**src/rtl/alu_ctrl_pkg.sv**
```systemverilog
// ============================================================================
// Module   : alu_ctrl_pkg
// Brief    : Shared types and constants for the shared-ALU controller.
// Revision : 1.0 - initial release
// ============================================================================
`default_nettype none

package alu_ctrl_pkg;

    localparam int c_w_def     = 4;
    localparam int c_fsw_def   = 3;
    localparam int c_cnt_w_def = 8;

    // Bit positions inside the 4-bit flag vector {C,V,N,Z}
    localparam int c_flag_c = 3;
    localparam int c_flag_v = 2;
    localparam int c_flag_n = 1;
    localparam int c_flag_z = 0;

    typedef enum logic [1:0] {
        IDLE = 2'd0,
        EXEC = 2'd1,
        RESP = 2'd2
    } state_t;

endpackage

`default_nettype wire

```
**src/rtl/rr_arb2.sv**
```systemverilog
// ============================================================================
// Module   : rr_arb2
// Brief    : Combinational 2-way round-robin arbiter; history kept by parent.
// Revision : 1.0 - initial release
// ============================================================================
`default_nettype none

module rr_arb2 (
    input  logic [1:0] req,
    input  logic       last_grant,
    input  logic       en,
    output logic [1:0] gnt
);

    always_comb begin
        gnt = 2'b00;
        if (en) begin
            // On a tie the requester that was not served last wins
            if (&req) gnt = last_grant ? 2'b01 : 2'b10;
            else      gnt = req;
        end
    end

endmodule

`default_nettype wire

```
**src/rtl/alu_share_ctrl.sv**
```systemverilog
// ============================================================================
// Module   : alu_share_ctrl
// Brief    : Shares one external combinational ALU between two requesters.
// Revision : 1.0 - initial release
// ============================================================================
`default_nettype none

module alu_share_ctrl
    import alu_ctrl_pkg::*;
#(
    parameter int W     = c_w_def,
    parameter int FSW   = c_fsw_def,
    parameter int CNT_W = c_cnt_w_def
) (
    input  logic             clk,
    input  logic             rst,
    input  logic             req0_valid,
    output logic             req0_ready,
    input  logic [W-1:0]     req0_a,
    input  logic [W-1:0]     req0_b,
    input  logic [FSW-1:0]   req0_fs,
    output logic             resp0_valid,
    input  logic             resp0_ready,
    output logic [W-1:0]     resp0_y,
    output logic [3:0]       resp0_flags,
    input  logic             req1_valid,
    output logic             req1_ready,
    input  logic [W-1:0]     req1_a,
    input  logic [W-1:0]     req1_b,
    input  logic [FSW-1:0]   req1_fs,
    output logic             resp1_valid,
    input  logic             resp1_ready,
    output logic [W-1:0]     resp1_y,
    output logic [3:0]       resp1_flags,
    output logic [W-1:0]     alu_a,
    output logic [W-1:0]     alu_b,
    output logic [FSW-1:0]   alu_fs,
    input  logic [W-1:0]     alu_y,
    input  logic             alu_c,
    input  logic             alu_v,
    input  logic             alu_n,
    input  logic             alu_z,
    output logic [CNT_W-1:0] op_count,
    output logic             busy
);

    state_t           r_state;
    state_t           w_state_nxt;
    logic             r_owner;
    logic             r_last_grant;
    logic [W-1:0]     r_alu_a;
    logic [W-1:0]     r_alu_b;
    logic [FSW-1:0]   r_alu_fs;
    logic [W-1:0]     r_y0;
    logic [W-1:0]     r_y1;
    logic [3:0]       r_f0;
    logic [3:0]       r_f1;
    logic [CNT_W-1:0] r_op_count;

    logic [1:0]       w_gnt;
    logic             w_idle;
    logic             w_accept;
    logic             w_resp_hs;
    logic [3:0]       w_flags;

    assign w_idle = (r_state == IDLE);

    rr_arb2 u_arb (
        .req        ({req1_valid, req0_valid}),
        .last_grant (r_last_grant),
        .en         (w_idle),
        .gnt        (w_gnt)
    );

    // A grant is only ever issued to a valid requester, so any grant is an accept
    assign w_accept  = |w_gnt;
    assign w_resp_hs = (r_state == RESP) && (r_owner ? resp1_ready : resp0_ready);

    assign w_flags[c_flag_c] = alu_c;
    assign w_flags[c_flag_v] = alu_v;
    assign w_flags[c_flag_n] = alu_n;
    assign w_flags[c_flag_z] = alu_z;

    always_comb begin
        w_state_nxt = r_state;
        case (r_state)
            IDLE:    if (w_accept) w_state_nxt = EXEC;
            EXEC:    w_state_nxt = RESP;
            RESP:    if (w_resp_hs) w_state_nxt = IDLE;
            default: w_state_nxt = IDLE;
        endcase
    end

    always_ff @(posedge clk) begin
        if (rst) r_state <= IDLE;
        else     r_state <= w_state_nxt;
    end

    always_ff @(posedge clk) begin
        if (rst) begin
            r_owner      <= 1'b0;
            r_last_grant <= 1'b1;
            r_alu_a      <= '0;
            r_alu_b      <= '0;
            r_alu_fs     <= '0;
            r_y0         <= '0;
            r_y1         <= '0;
            r_f0         <= '0;
            r_f1         <= '0;
            r_op_count   <= '0;
        end else begin
            if (w_accept) begin
                r_owner  <= w_gnt[1];
                r_alu_a  <= w_gnt[1] ? req1_a  : req0_a;
                r_alu_b  <= w_gnt[1] ? req1_b  : req0_b;
                r_alu_fs <= w_gnt[1] ? req1_fs : req0_fs;
            end
            // ALU has had the whole EXEC cycle to settle from the held operands
            if (r_state == EXEC) begin
                if (r_owner) begin
                    r_y1 <= alu_y;
                    r_f1 <= w_flags;
                end else begin
                    r_y0 <= alu_y;
                    r_f0 <= w_flags;
                end
            end
            if (w_resp_hs) begin
                r_last_grant <= r_owner;
                r_op_count   <= r_op_count + CNT_W'(1);
            end
        end
    end

    assign req0_ready  = w_gnt[0];
    assign req1_ready  = w_gnt[1];
    assign resp0_valid = (r_state == RESP) && !r_owner;
    assign resp1_valid = (r_state == RESP) &&  r_owner;
    assign resp0_y     = r_y0;
    assign resp1_y     = r_y1;
    assign resp0_flags = r_f0;
    assign resp1_flags = r_f1;
    assign alu_a       = r_alu_a;
    assign alu_b       = r_alu_b;
    assign alu_fs      = r_alu_fs;
    assign op_count    = r_op_count;
    assign busy        = !w_idle;

endmodule

`default_nettype wire
```
**config.mk**
```make
export PLATFORM = ihp-sg13g2
export DESIGN_NAME = alu_share_ctrl
export DESIGN_NICKNAME = d
export VERILOG_FILES = /design/src/rtl/alu_ctrl_pkg.sv /design/src/rtl/rr_arb2.sv /design/src/rtl/alu_share_ctrl.sv
export SDC_FILE = /design/constraint.sdc
export NUM_CORES = 1
export LEC_CHECK = 0
export BUFFER_PORTS_ARGS = -buffer_cell sg13g2_buf_2
export CORE_MARGIN = 25
export CORE_UTILIZATION = 50
export CTS_CLUSTER_DIAMETER = 40
export DETAILED_ROUTE_END_ITERATION = 10
export PLACE_DENSITY = 0.92
export SLEW_MARGIN = 20
export SYNTH_ARGS = -nofsm -noshare
export SYNTH_HDL_FRONTEND = slang
export SYNTH_SLANG_ARGS = --single-unit
export TNS_END_PERCENT = 100
```
**constraint.sdc**
```tcl
create_clock -name clk -period 1.2 [get_ports clk]
set_input_delay 0.12 -clock clk [delete_from_list [all_inputs] [get_ports clk]]
set_output_delay 0.12 -clock clk [all_outputs]
set_load 0.03 [all_outputs]
```
==> results of run 1 <==
==> per-layer routing <==
metal | vias up | GRT usage, % | part of all wire (%)
Metal1 | 940 | - | -
Metal2 | 713 | 16.5 | 58
Metal3 | 27 | 8.53 | 40
Metal4 | 0 | 0 | 1.5
Metal5 | - | 0 | 0
==> cells in the final DEF (no fill, tap or decap), drive strengths merged, types with 2 or more instances in the layout <==
cell type	n
buf	103
dfrbpq	39
a22oi	11
inv	6
xor2	5
nand4	3
nand2	37
nand2b	2
or3	2
nor2	10
a21oi	33
nand3	4
and2	16
nor2b	4
tiehi	39
o21ai	15
==> logic make-up (layout without fill, tap and decap cells) <==
group | Yosys count | after routing | synth area share [%]
buf+inv | 18 | 109 | 4.24
other cells | 1 | 39 | 0.215
flops | 39 | 39 | 56.5
mux | 1 | 1 | 0.591
xor+xnor | 6 | 6 | 2.58
compound gates | 59 | 59 | 16.4
simple gates | 79 | 79 | 19.4
==> how the worst max path moves through the flow <==
stage | end | cells past startpoint
2_1_floorplan | op_count[7] | 4
5_1_grt | req1_ready | 5
6_report | req1_ready | 5
3_5_place_dp | alu_a[2] | 5
4_1_cts | req0_ready | 5
3_3_place_gp | op_count[0] | 5
==> repair_timing <==
item / in CTS / in global routing
gates cloned: 0 / 0
resized for setup: 1 / 2
setup buffers: 1 / 2
hold endpoints to repair: 0 / 0
setup endpoints to repair: 2 / 4
pin swaps: 1 / 1
hold buffers: 0 / 0
==> registers in the layout, indices dropped and copies added, names as in the netlist <==
name / count
alu_b: 4
op_count: 8
r_last_grant: 1
alu_fs: 3
resp1_y: 4
resp0_y: 4
r_state: 2
resp1_flags: 4
resp0_flags: 4
r_owner: 1
alu_a: 4
==> cell type report <==
class,instances,area share [%]
repair buffers,94,18.3
multi-input cells,145,29.4
clock buffers,9,2.90
clock inverters,1,0.121
flip-flops and latches,39,42.4
inverters,5,0.605
tie cells,39,6.29
==> through the flow <==
stage / hold slack (ps) / setup WS (ps) / utilization (%) / instances
global route: 60.5 / 15.6 / 69.5 / 332
floorplan: 226 / 222 / - / 241
finish: 76.8 / 114 / 69.5 / 332
detailed placement: 293 / 187 / 66.9 / 319
global placement: 286 / 198 / 66.9 / 319
CTS: 67.2 / 9.85 / 69.2 / 330
==> critical path, delay by kind of cell (launching register included) <==
| family | cells | cell delay (ps) |
|---|---|---|
| simple gates | 2 | 220 |
| buf+inv | 3 | 320 |
| flops | 1 | 200 |
==> report_power, final <==
part | switching [mW] | internal (mW)
Clock | 0.270 | 0.277
Sequential | 0.0348 | 1.86
Combinational | 0.265 | 0.164
==> flow_results.org, run 1 <==
** Outcome
- The flow ran to the end, and the final reports show no timing, DRC or antenna violations.

** GRT
- The first global-routing pass estimated 11.6 mm of wire.
- Maximum number of pins on one net before global-route repair :: 9
- Total routing resource utilization after global routing :: 6.02%
- Grt ovf :: 0
- Antenna violations before repair :: 0
- The number of global-route vias before repair is 1,693.

** STA
- Setup repair after global routing left no endpoint under its margin.
- Max Transition Viols Final :: 0
- Minimum period implied by the final worst setup slack :: 1090 ps
- In this run the tightest slew margin relative to its limit is 90.9%.
- For this run, the top clock speed supported by timing is 0.921 GHz.
- Setup total negative slack on the finished layout was measured at 0 ps.
- The final-report hold violation count was 0.
- Max Clock Skew :: 2.93 ps
- Finish-stage setup viols :: 0
- Slew @ Worst Pin :: 229 ps
- After layout, the worst path uses 90.5% of the clock period.
- Max-fanout violation count :: 0

** Clock tree
- After clock tree synthesis, the clock-pin slew on the worst setup and hold paths is 40 ps.
- Root cell of the clock tree :: sg13g2_buf_4
- CTS tree :: built
- The clock net in this run drives a total of 39 sinks.
- In this run the deepest clock path goes through 2 buffers.
- Insertion delay of the later-clocked pin in the worst-skew pair :: 220 ps
- CTS built an H-tree with a depth of 3.
- Total CTS buffers :: 9

** Drt
- Sum of routed wire segments on Metal2 :: 4.42 mm
- After detailed routing, the average wire length per cell comes to 22.9 µm.
- Count of antenna-violating nets left after detailed routing :: 0
- Via-to-Cell Ratio :: 5.06
- Wire segments on Metal4 add up to 117 µm in the final route.
- DRC Markers :: 0
- Pre-antenna DRT Iters :: 4
- The routed design has 7.62 mm of wire.
- Vias after detailed routing :: 1,680
- Sum of Metal3 wire segment lengths after detailed routing :: 3.08 mm
- In this run, the number of DRC markers left after iteration 0 of detailed routing was 116.

** Power and ir drop
- Final total power :: 2.87 mW
- Summed over all cells, the static leakage comes to 145 nW.
- Power per cell area :: 639 nW/µm²
- The worst-case IR drop observed on VDD is 6810 µV.

** Worst hold path
- Hold-critical path endpoint :: resp0_y[1]
- HP Class :: in2reg
- Number of cells on the worst hold path :: 3
- The worst hold path begins at alu_y[1].

** Setup path
- Along the worst path, the maximum fanout reaches 8.
- The most numerous cell type found on the critical path is sg13g2_buf_2.
- The worst setup path is of the reg2out kind.
- STA classifies the critical path endpoint as an output port.
- At the worst endpoint, the arrival time is 970 ps.
- The endpoint identified for the worst register-to-register timing path is alu_b[2].
- WP data required :: 1080 ps
- CP Launch Type :: flop
- Worst path max stage delay :: 200 ps
- Depth of the most critical reg-to-reg path :: 6
- The slowest stage of the critical path is the sg13g2_dfrbpq_1 cell.
- CP startpoint :: r_state[0]
- In this run the critical register-to-register path is launched from r_state[0].
- Slack of the worst reg-to-reg path :: 190 ps
- Traced cell by cell, the critical path runs through nor2_2 > nand3_1 > buf_2 > inv_1 > buf_2.

** Floorplan
- Once the floorplan was initialized, standard cells occupied 52.2% of the core.
- The floorplan has 21 rows.
- Measured along the y axis, the die boundary spans 132 µm.
- The floorplan step defined a core boundary enclosing 6480 µm².
- Pin placement for this block handled 76 I/O pins.
- Well-tap cell count :: 0
- Die ar. :: 17,500 µm²
- Horizontal extent of the die :: 132 µm

** Final layout
- Summing all multi-input logic gate instances after layout gives 1320 µm².
- Summing all non-filler instances in the final layout gives an area of 4500 µm².
- Registers take 1910 µm².
- P&R area growth vs syn :: 33.2%
- After filler insertion, the fill cell instance count of the layout stands at 337.
- The repair_antennas step left the layout with diodes totalling 0.
- Net count of the finished layout :: 369
- In the final layout, the share of cells above drive strength 1 is 27.1%.

** Logic synthesis
- Of the synthesized area, sequential elements account for 56.5%.
- For this run, the leading register cell type out of synthesis is sg13g2_dfrbpq_1.
- Sorting the synthesized cells by how often they occur yields 39 x sg13g2_dfrbpq_1, 37 x sg13g2_nand2_1, 33 x sg13g2_a21oi_1.
- Top cells by area, synth :: sg13g2_dfrbpq_1 57%, sg13g2_a21oi_1 8.9%, sg13g2_nand2_1 7.9%
- After synthesis the netlist holds a flip-flop and latch count of 39.
- Unique masters post-synth :: 23
- For this run, the number of Yosys warnings is 1.
- Most used standard cell by instance count after synthesis :: sg13g2_dfrbpq_1
- Number of instances in the synthesized netlist :: 203
- Avg Inst Size Synth :: 16.7 µm²
- Summing every instance area after synthesis gives 3380 µm².
- The share of synthesized area in the top cell type comes to 56.5%.
- Cell accounting for the most synthesized area :: sg13g2_dfrbpq_1

** Placed design
- Summing all placed instances gives a cell area of 4340 µm².
- Count of buffers inserted at the top-level ports :: 75
- The congestion estimate from routability-driven global placement came to 0.547.
- Summed over all nets, the half-perimeter wirelength after detailed placement is 6.39 mm.

** Flow run
- Across the run, the number of max-cap violations was 0.
(Power assumes the default switching activity.)
==> inputs of run 2 (changes only) <==
--- a/config.mk
+++ b/config.mk
@@ -10,7 +10,7 @@
 export CORE_UTILIZATION = 50
 export CTS_CLUSTER_DIAMETER = 40
 export DETAILED_ROUTE_END_ITERATION = 10
-export PLACE_DENSITY = 0.92
+export PLACE_DENSITY = 0.81
 export SLEW_MARGIN = 20
 export SYNTH_ARGS = -nofsm -noshare
 export SYNTH_HDL_FRONTEND = slang
==> flow_results.org, run 2 (synthesized netlist as in run 1, its figures left out) <==
** Drt
- Routed length per placed instance :: 22.4 µm
- Routed wire length :: 7.38 mm
- Sum of Metal3 wire segment lengths after detailed routing :: 3.11 mm
- Count of antenna-violating nets left after detailed routing :: 0
- In the routed layout, each cell is associated on average with a via count of 5.04.
- Routed wl Metal4 :: 82 µm
- Detailed router's first-iteration violation count :: 107
- DRC Markers :: 0
- Sum of routed wire segments on Metal2 :: 4.19 mm
- The pre-antenna-repair detailed-routing pass consisted of 4 iterations.
- The routed layout has 1,662 vias.

** Setup path
- Data arrives at the worst endpoint at 910 ps.
- Among all stages on the critical path, the largest delay is contributed by sg13g2_dfrbpq_1.
- STA classifies the critical path startpoint as a flop.
- The critical path goes through nor2_2 > nand3_1 > inv_1 > buf_2.
- Worst R2R End :: op_count[7]
- Data on the critical path is required at its endpoint by 1080 ps.
- For the worst flop-to-flop path, the logic depth is 5.
- Worst path max stage delay :: 200 ps
- Beginning of the worst register-to-register path :: r_state[1]
- Slack of the worst reg-to-reg path :: 210 ps
- Critical path endpoint category :: output port
- Of all nets on the critical path, the largest fanout is 4.
- The setup path with the least slack is of type reg2out.

** Floorplan
- Once the floorplan was initialized, standard cells occupied 52.2% of the core.
- The core region is 6480 µm².
- The die is 132 µm wide.
- The floorplan has 21 rows.
- Y dimension of the die :: 132 µm
- Well-tap cell count :: 0
- The floorplan step defined a die boundary enclosing 17,500 µm².
- 76 I/O pins were placed.

** STA
- In the finished design, the share of the clock period the worst path needs comes to 85.9%.
- Post-route worst setup slack :: 169 ps
- Counting I/O delays and the setup requirement, the final critical path takes 1030 ps.
- Max Clock Skew :: 6.26 ps
- Slew @ Worst Pin :: 233 ps
- Accumulated negative setup slack :: 0 ps
- Setup violations remaining at the end of the flow were counted as 0.
- Max Freq :: 0.970 GHz
- Headroom to the max-slew limit came out at 90.7%.
- Max Transition Viols Final :: 0
- The final-report hold violation count was 0.
- The max-fanout violation count came to 0.
- Setup repair after global routing left no endpoint under its margin.

** Clock tree
- The later pin in the worst-skew pair is clocked with a latency of 220 ps.
- Total CTS buffers :: 9
- CTS tree :: built
- Number of clock sinks seen by CTS :: 39
- Clock Pin Slew Worst Setup and Hold Paths :: 40 ps
- CTS built an H-tree with a depth of 3.
- Root cell of the clock tree :: sg13g2_buf_4
- Maximum buffer depth of the clock tree :: 2

** Flow run
- Across the run, the number of max-cap violations was 0.

** Final layout
- Once layout is complete, the utilization of the core stands at 69.2%.
- Net count of the finished layout :: 367
- Layout cell share with drive strength beyond 1 :: 27.0%
- The multi-input combinational cells in the finished layout cover a total of 1320 µm².
- The filler cells instantiated in the layout total 321.
- The library cell used most frequently in the layout, excluding fill and tap cells, is sg13g2_buf_2.
- The area growth from synthesis to layout is 32.7%.
- Antenna diode count :: 0
- Most frequent cells in the layout :: 76 x sg13g2_buf_2, 39 x sg13g2_dfrbpq_1, 39 x sg13g2_tiehi
- Register area :: 1910 µm²
- Number of flip-flops under the largest register name :: 8

** GRT
- Global-route wire length before repair :: 11.3 mm
- Vias in the first global route :: 1,780
- Total routing resource utilization after global routing :: 5.91%
- Antenna violations before repair :: 0
- Entering global routing, the biggest net connects 9 pins.
- Global routing finished with a remaining overflow of 0.

** Placed design
- DP Wirelength :: 6.14 mm
- Post-Place Worst Slack :: 182 ps
- GP Congestion :: 0.563
- The count of buffers added on input and output ports is 75.

** Power and ir drop
- The analysis attributes to cell leakage a power of 146 nW.
- Worst supply voltage drop on vdd :: 5380 µV
- Power per cell area :: 641 nW/µm²

** Outcome
- Outcome :: completed

** Worst hold path
- Startpoint of the worst hold path :: rst
- The worst hold path was traced through 2 stages.
- For hold timing, the worst endpoint is resp1_flags[2].
- The worst hold path belongs to the class in2reg.
-- run 2: how the worst max path moves through the flow --
stage | startpoint | end
2_1_floorplan | op_count[4] | op_count[7]
3_3_place_gp | r_state[1] | op_count[1]
3_5_place_dp | r_state[1] | op_count[7]
4_1_cts | r_state[1] | resp0_valid
5_1_grt | r_state[0] | req1_ready
6_report | r_state[0] | req1_ready
-- run 2: repair_timing --
item                       4_1_cts  5_1_grt
hold buffers                     0        0
setup endpoints to repair        2        2
setup buffers                    1        1
pin swaps                        1        0
gates resized for setup          1        1
-- run 2: area by class of cell --
type	count	area share, %
Inverter	5	0.607
Clock buffer	9	2.91
Timing Repair Buffer	92	18.0
Multi-Input combinational cell	145	29.5
Sequential cell	39	42.6
Clock inverter	1	0.121
Tie cell	39	6.31
-- run 2: stage by stage --
step	total power, mW	std cells	hold slack, ps	area (µm²)
after floorplan	2.18	241	226	3660
final	2.87	330	47.9	4490
after global routing	3.00	330	33.1	4490
after global placement	2.33	318	281	4330
after CTS	2.89	329	47.6	4480
after detailed placement	2.34	318	283	4330
-- run 2: power by group --
group	switching [mW]	internal, mW
registers	0.0321	1.86
logic	0.262	0.161
clock network	0.279	0.277
total	0.572	2.30
-- run 2: routing by layer --
metal / up-vias / GRT usage, % / part of all wire (%)
Metal5: - / 0 / 0
Metal3: 16 / 8.83 / 42
Metal1: 934 / - / -
Metal4: 0 / 0 / 1.1
Metal2: 712 / 15.6 / 57
-- run 2: worst max-delay path, delay by kind of cell, from the launching register on --
family	cells	cell delay (ps)
flip-flops	1	200
buffers and inverters	2	210
AND/OR/NAND/NOR	2	270
==> inputs of run 3 (changes only) <==
--- a/config.mk
+++ b/config.mk
@@ -5,6 +5,7 @@
 export SDC_FILE = /design/constraint.sdc
 export NUM_CORES = 1
 export LEC_CHECK = 0
+export ABC_AREA = 1
 export BUFFER_PORTS_ARGS = -buffer_cell sg13g2_buf_2
 export CORE_MARGIN = 25
 export CORE_UTILIZATION = 50
==> flow_results.org, run 3 <==
** Logic synthesis
- Cell accounting for the most synthesized area :: sg13g2_dfrbpq_1
- Sequential cell area fraction in the yosys report :: 54.8%
- For this run, the number of Yosys warnings is 1.
- Top-area cell type share of the netlist area :: 54.8%
- Dominant synthesized flop cell :: sg13g2_dfrbpq_1
- Synthesis produced a netlist whose cell count is 220.
- In the synthesized netlist, the cells that appear most often are 39 x sg13g2_dfrbpq_1, 32 x sg13g2_a21oi_1, 25 x sg13g2_inv_1.
- In the post-synthesis netlist, the cell with the most instances is sg13g2_dfrbpq_1.
- In this run, synthesis produced a sequential element count of 39.
- Summing every instance area after synthesis gives 3480 µm².
- Avg Inst Size Synth :: 15.8 µm²
- Unique masters post-synth :: 22
- Yosys attributes the largest share of cell area to sg13g2_dfrbpq_1 55%, sg13g2_a21oi_1 8.3%, sg13g2_nand2b_1 6.2%.

** Clock tree
- The H-tree was split into 3 levels.
- Number of clock sinks seen by CTS :: 39
- Hold_buf cts :: 0
- Root cell of the clock tree :: sg13g2_buf_4
- Total CTS buffers :: 9
- Maximum buffer depth of the clock tree :: 2
- CTS tree :: built
- At the later pin of the worst-skew pair, clock insertion delay measures 220 ps.
- Clock-pin slew was measured on the worst setup and hold paths at 40 ps.

** Setup path
- Critical path depth in cells :: 5
- STA classifies the critical path startpoint as a flop.
- The critical path is of the reg2out type.
- On the critical path, the stage with the largest delay is an instance of sg13g2_dfrbpq_1.
- The largest single stage delay on the critical path is 220 ps.
- For the worst setup path, the data arrival time is 980 ps.
- List of cells traversed by the critical path :: nor2_2 > nand2_2 > inv_2 > buf_4 > buf_2
- WP data required :: 1080 ps
- Critical path endpoint category :: output port
- In this run the register-to-register setup slack is 130 ps.
- The number of buffers and inverters on the critical path is 3.
- Worst Path Max Fanout :: 7
- Broken down by cell family, the worst path's largest delay share belongs to buffers and inverters.
- The worst register-to-register path has a depth of 7.

** Floorplan
- In this run the standard cell core region covers 6550 µm².
- Ports placed on the boundary :: 76
- Number of cell rows :: 21
- The die covers 17,800 µm².
- In this run the vertical extent of the chip is 133 µm.
- The initial utilization of the core area, before any placement, comes to 53.2%.
- Well-tap cell count :: 0
- The floorplan step set the die width to 133 µm.

** STA
- Max-fanout violation count :: 0
- Minimum period implied by the final worst setup slack :: 1100 ps
- Accumulated negative setup slack :: 0 ps
- In the finished design, the share of the clock period the worst path needs comes to 91.4%.
- Max Transition Viols Final :: 0
- Post-route worst setup slack :: 104 ps
- Max Freq :: 0.912 GHz
- RSZ-0062 raised after global routing :: false
- Slew @ Worst Pin :: 168 ps
- Measured against its own limit, the worst slew margin works out to 93.3%.
- The clock arrives with 3.35 ps of skew.
- The final-report hold violation count is 0.
- Setup violations remaining at the end of the flow were counted as 0.

** GRT
- For this run, global-route usage on Metal4 was measured as 0%.
- Total routing resource utilization after global routing :: 5.95%
- Maximum number of pins on one net before global-route repair :: 9
- Grt ovf :: 0
- Global routing consumed, on the Metal3 layer, 8.80% of the routing resources.
- Antenna violations before repair :: 0
- Global-route wire length before repair :: 11.5 mm
- Peak-usage layer in the global routing report :: Metal2
- The number of global-route vias before repair is 1,747.
- Global routing consumed, on the Metal2 layer, 15.8% of the routing resources.

** Worst hold path
- The min-delay analysis places its worst path in the category in2reg.
- Along the worst hold path, the cell count comes to 3.

** Drt
- Dividing the detail-routed wire length by the instance count gives 21.3 µm.
- Pre-antenna DRT Iters :: 4
- Dividing the detail-routed via count by the number of cells gives 4.77.
- Detailed router's first-iteration violation count :: 60
- The detail route stage leaves a number of antenna-violating nets equal to 0.
- Routed wire length :: 7.39 mm
- For this run, design rule violations remaining after detail routing come to 0.
- Across all layers, the routed design uses 1,655 vias.

** Placed design
- Buffers placed on the I/O ports in this run total 75.
- Post-Place Worst Slack :: 110 ps
- Summed over all nets, the half-perimeter wirelength after detailed placement is 6.25 mm.
- Routability-driven placement finished with a final weighted congestion of 0.533.

** Outcome
- Outcome :: completed

** Power and ir drop
- For this design the ratio of total power to cell area is 629 nW/µm².
- The worst-case IR drop observed on VDD is 8180 µV.
- For this design the static power due to leakage is 144 nW.
- Total power for the finished layout comes to 2.87 mW.

** Final layout
- Layout cell share with drive strength beyond 1 :: 31.1%
- Number of flip-flops under the largest register name :: 8
- The layout has 352 filler cells.
- Cells fill 69.7% of the core in the end.
- The repair_antennas step left the layout with diodes totalling 0.
- The area growth from synthesis to layout is 31.1%.
- Net count of the finished layout :: 384
- Most common cell after layout, fill and taps aside :: sg13g2_buf_2
- In the layout the commonest cells are 77 x sg13g2_buf_2, 39 x sg13g2_tiehi, 38 x sg13g2_dfrbpq_1.

** Flow run
- Max-cap violations in this run came to 0.
run 3: layout make-up:
cell class,instances,area [µm²],share of cell area [%]
multi-input combinational,141,1270,27.8
sequential,39,1910,41.9
clock buffer,9,131,2.86
clock inverter,1,5.44,0.119
inverter,29,174,3.81
timing repair buffer,89,793,17.4
tie,39,283,6.20
run 3: kinds of logic after synthesis:
group | count (synthesis) | share of synthesized area (%)
compound gates | 48 | 12.5
buf+inv | 39 | 8.54
flops | 39 | 54.8
other cells | 1 | 0.208
simple gates | 93 | 23.9
run 3: path summary, 6_finish.rpt:
check | start | end
max | r_state[1] | req1_ready
min | alu_y[2] | resp1_y[2]
max reg2reg | r_state[1] | alu_a[2]
min reg2reg | resp0_flags[3] | resp0_flags[3]
run 3: what timing repair did:
action | 4_1_cts | 5_1_grt
setup buffers | 0 | 0
setup endpoints to repair | 0 | 3
gates resized for setup | 0 | 5
run 3: worst register-to-register path, stage delays in order, from the launching register on:
cell             delay, ps
sg13g2_dfrbpq_1        220
sg13g2_nor2_2          100
sg13g2_nand3_1         160
sg13g2_nand2_2         120
sg13g2_inv_2            80
sg13g2_buf_1           140
sg13g2_nand2_1          60
sg13g2_a21oi_1          70
run 3: metrics by stage:
stage | hold slack [ps] | instance area, µm² | instances
finish | 70.5 | 4570 | 347
global route | 58.3 | 4570 | 347
CTS | 61.6 | 4550 | 347
detailed placement | 278 | 4420 | 337
global placement | 275 | 4420 | 337
floorplan | 219 | 3760 | 258
run 3: where the power goes:
group          internal, mW  switching [mW]  total [mW]
Clock                 0.277           0.279       0.556
Sequential             1.87          0.0334        1.90
Combinational         0.156           0.262       0.418
run 3: routing by layer:
metal | wire [µm] | part of all wire (%)
Metal5 | 0 | 0
Metal3 | 3110 | 42
Metal4 | 55 | 0.74
Metal2 | 4230 | 57
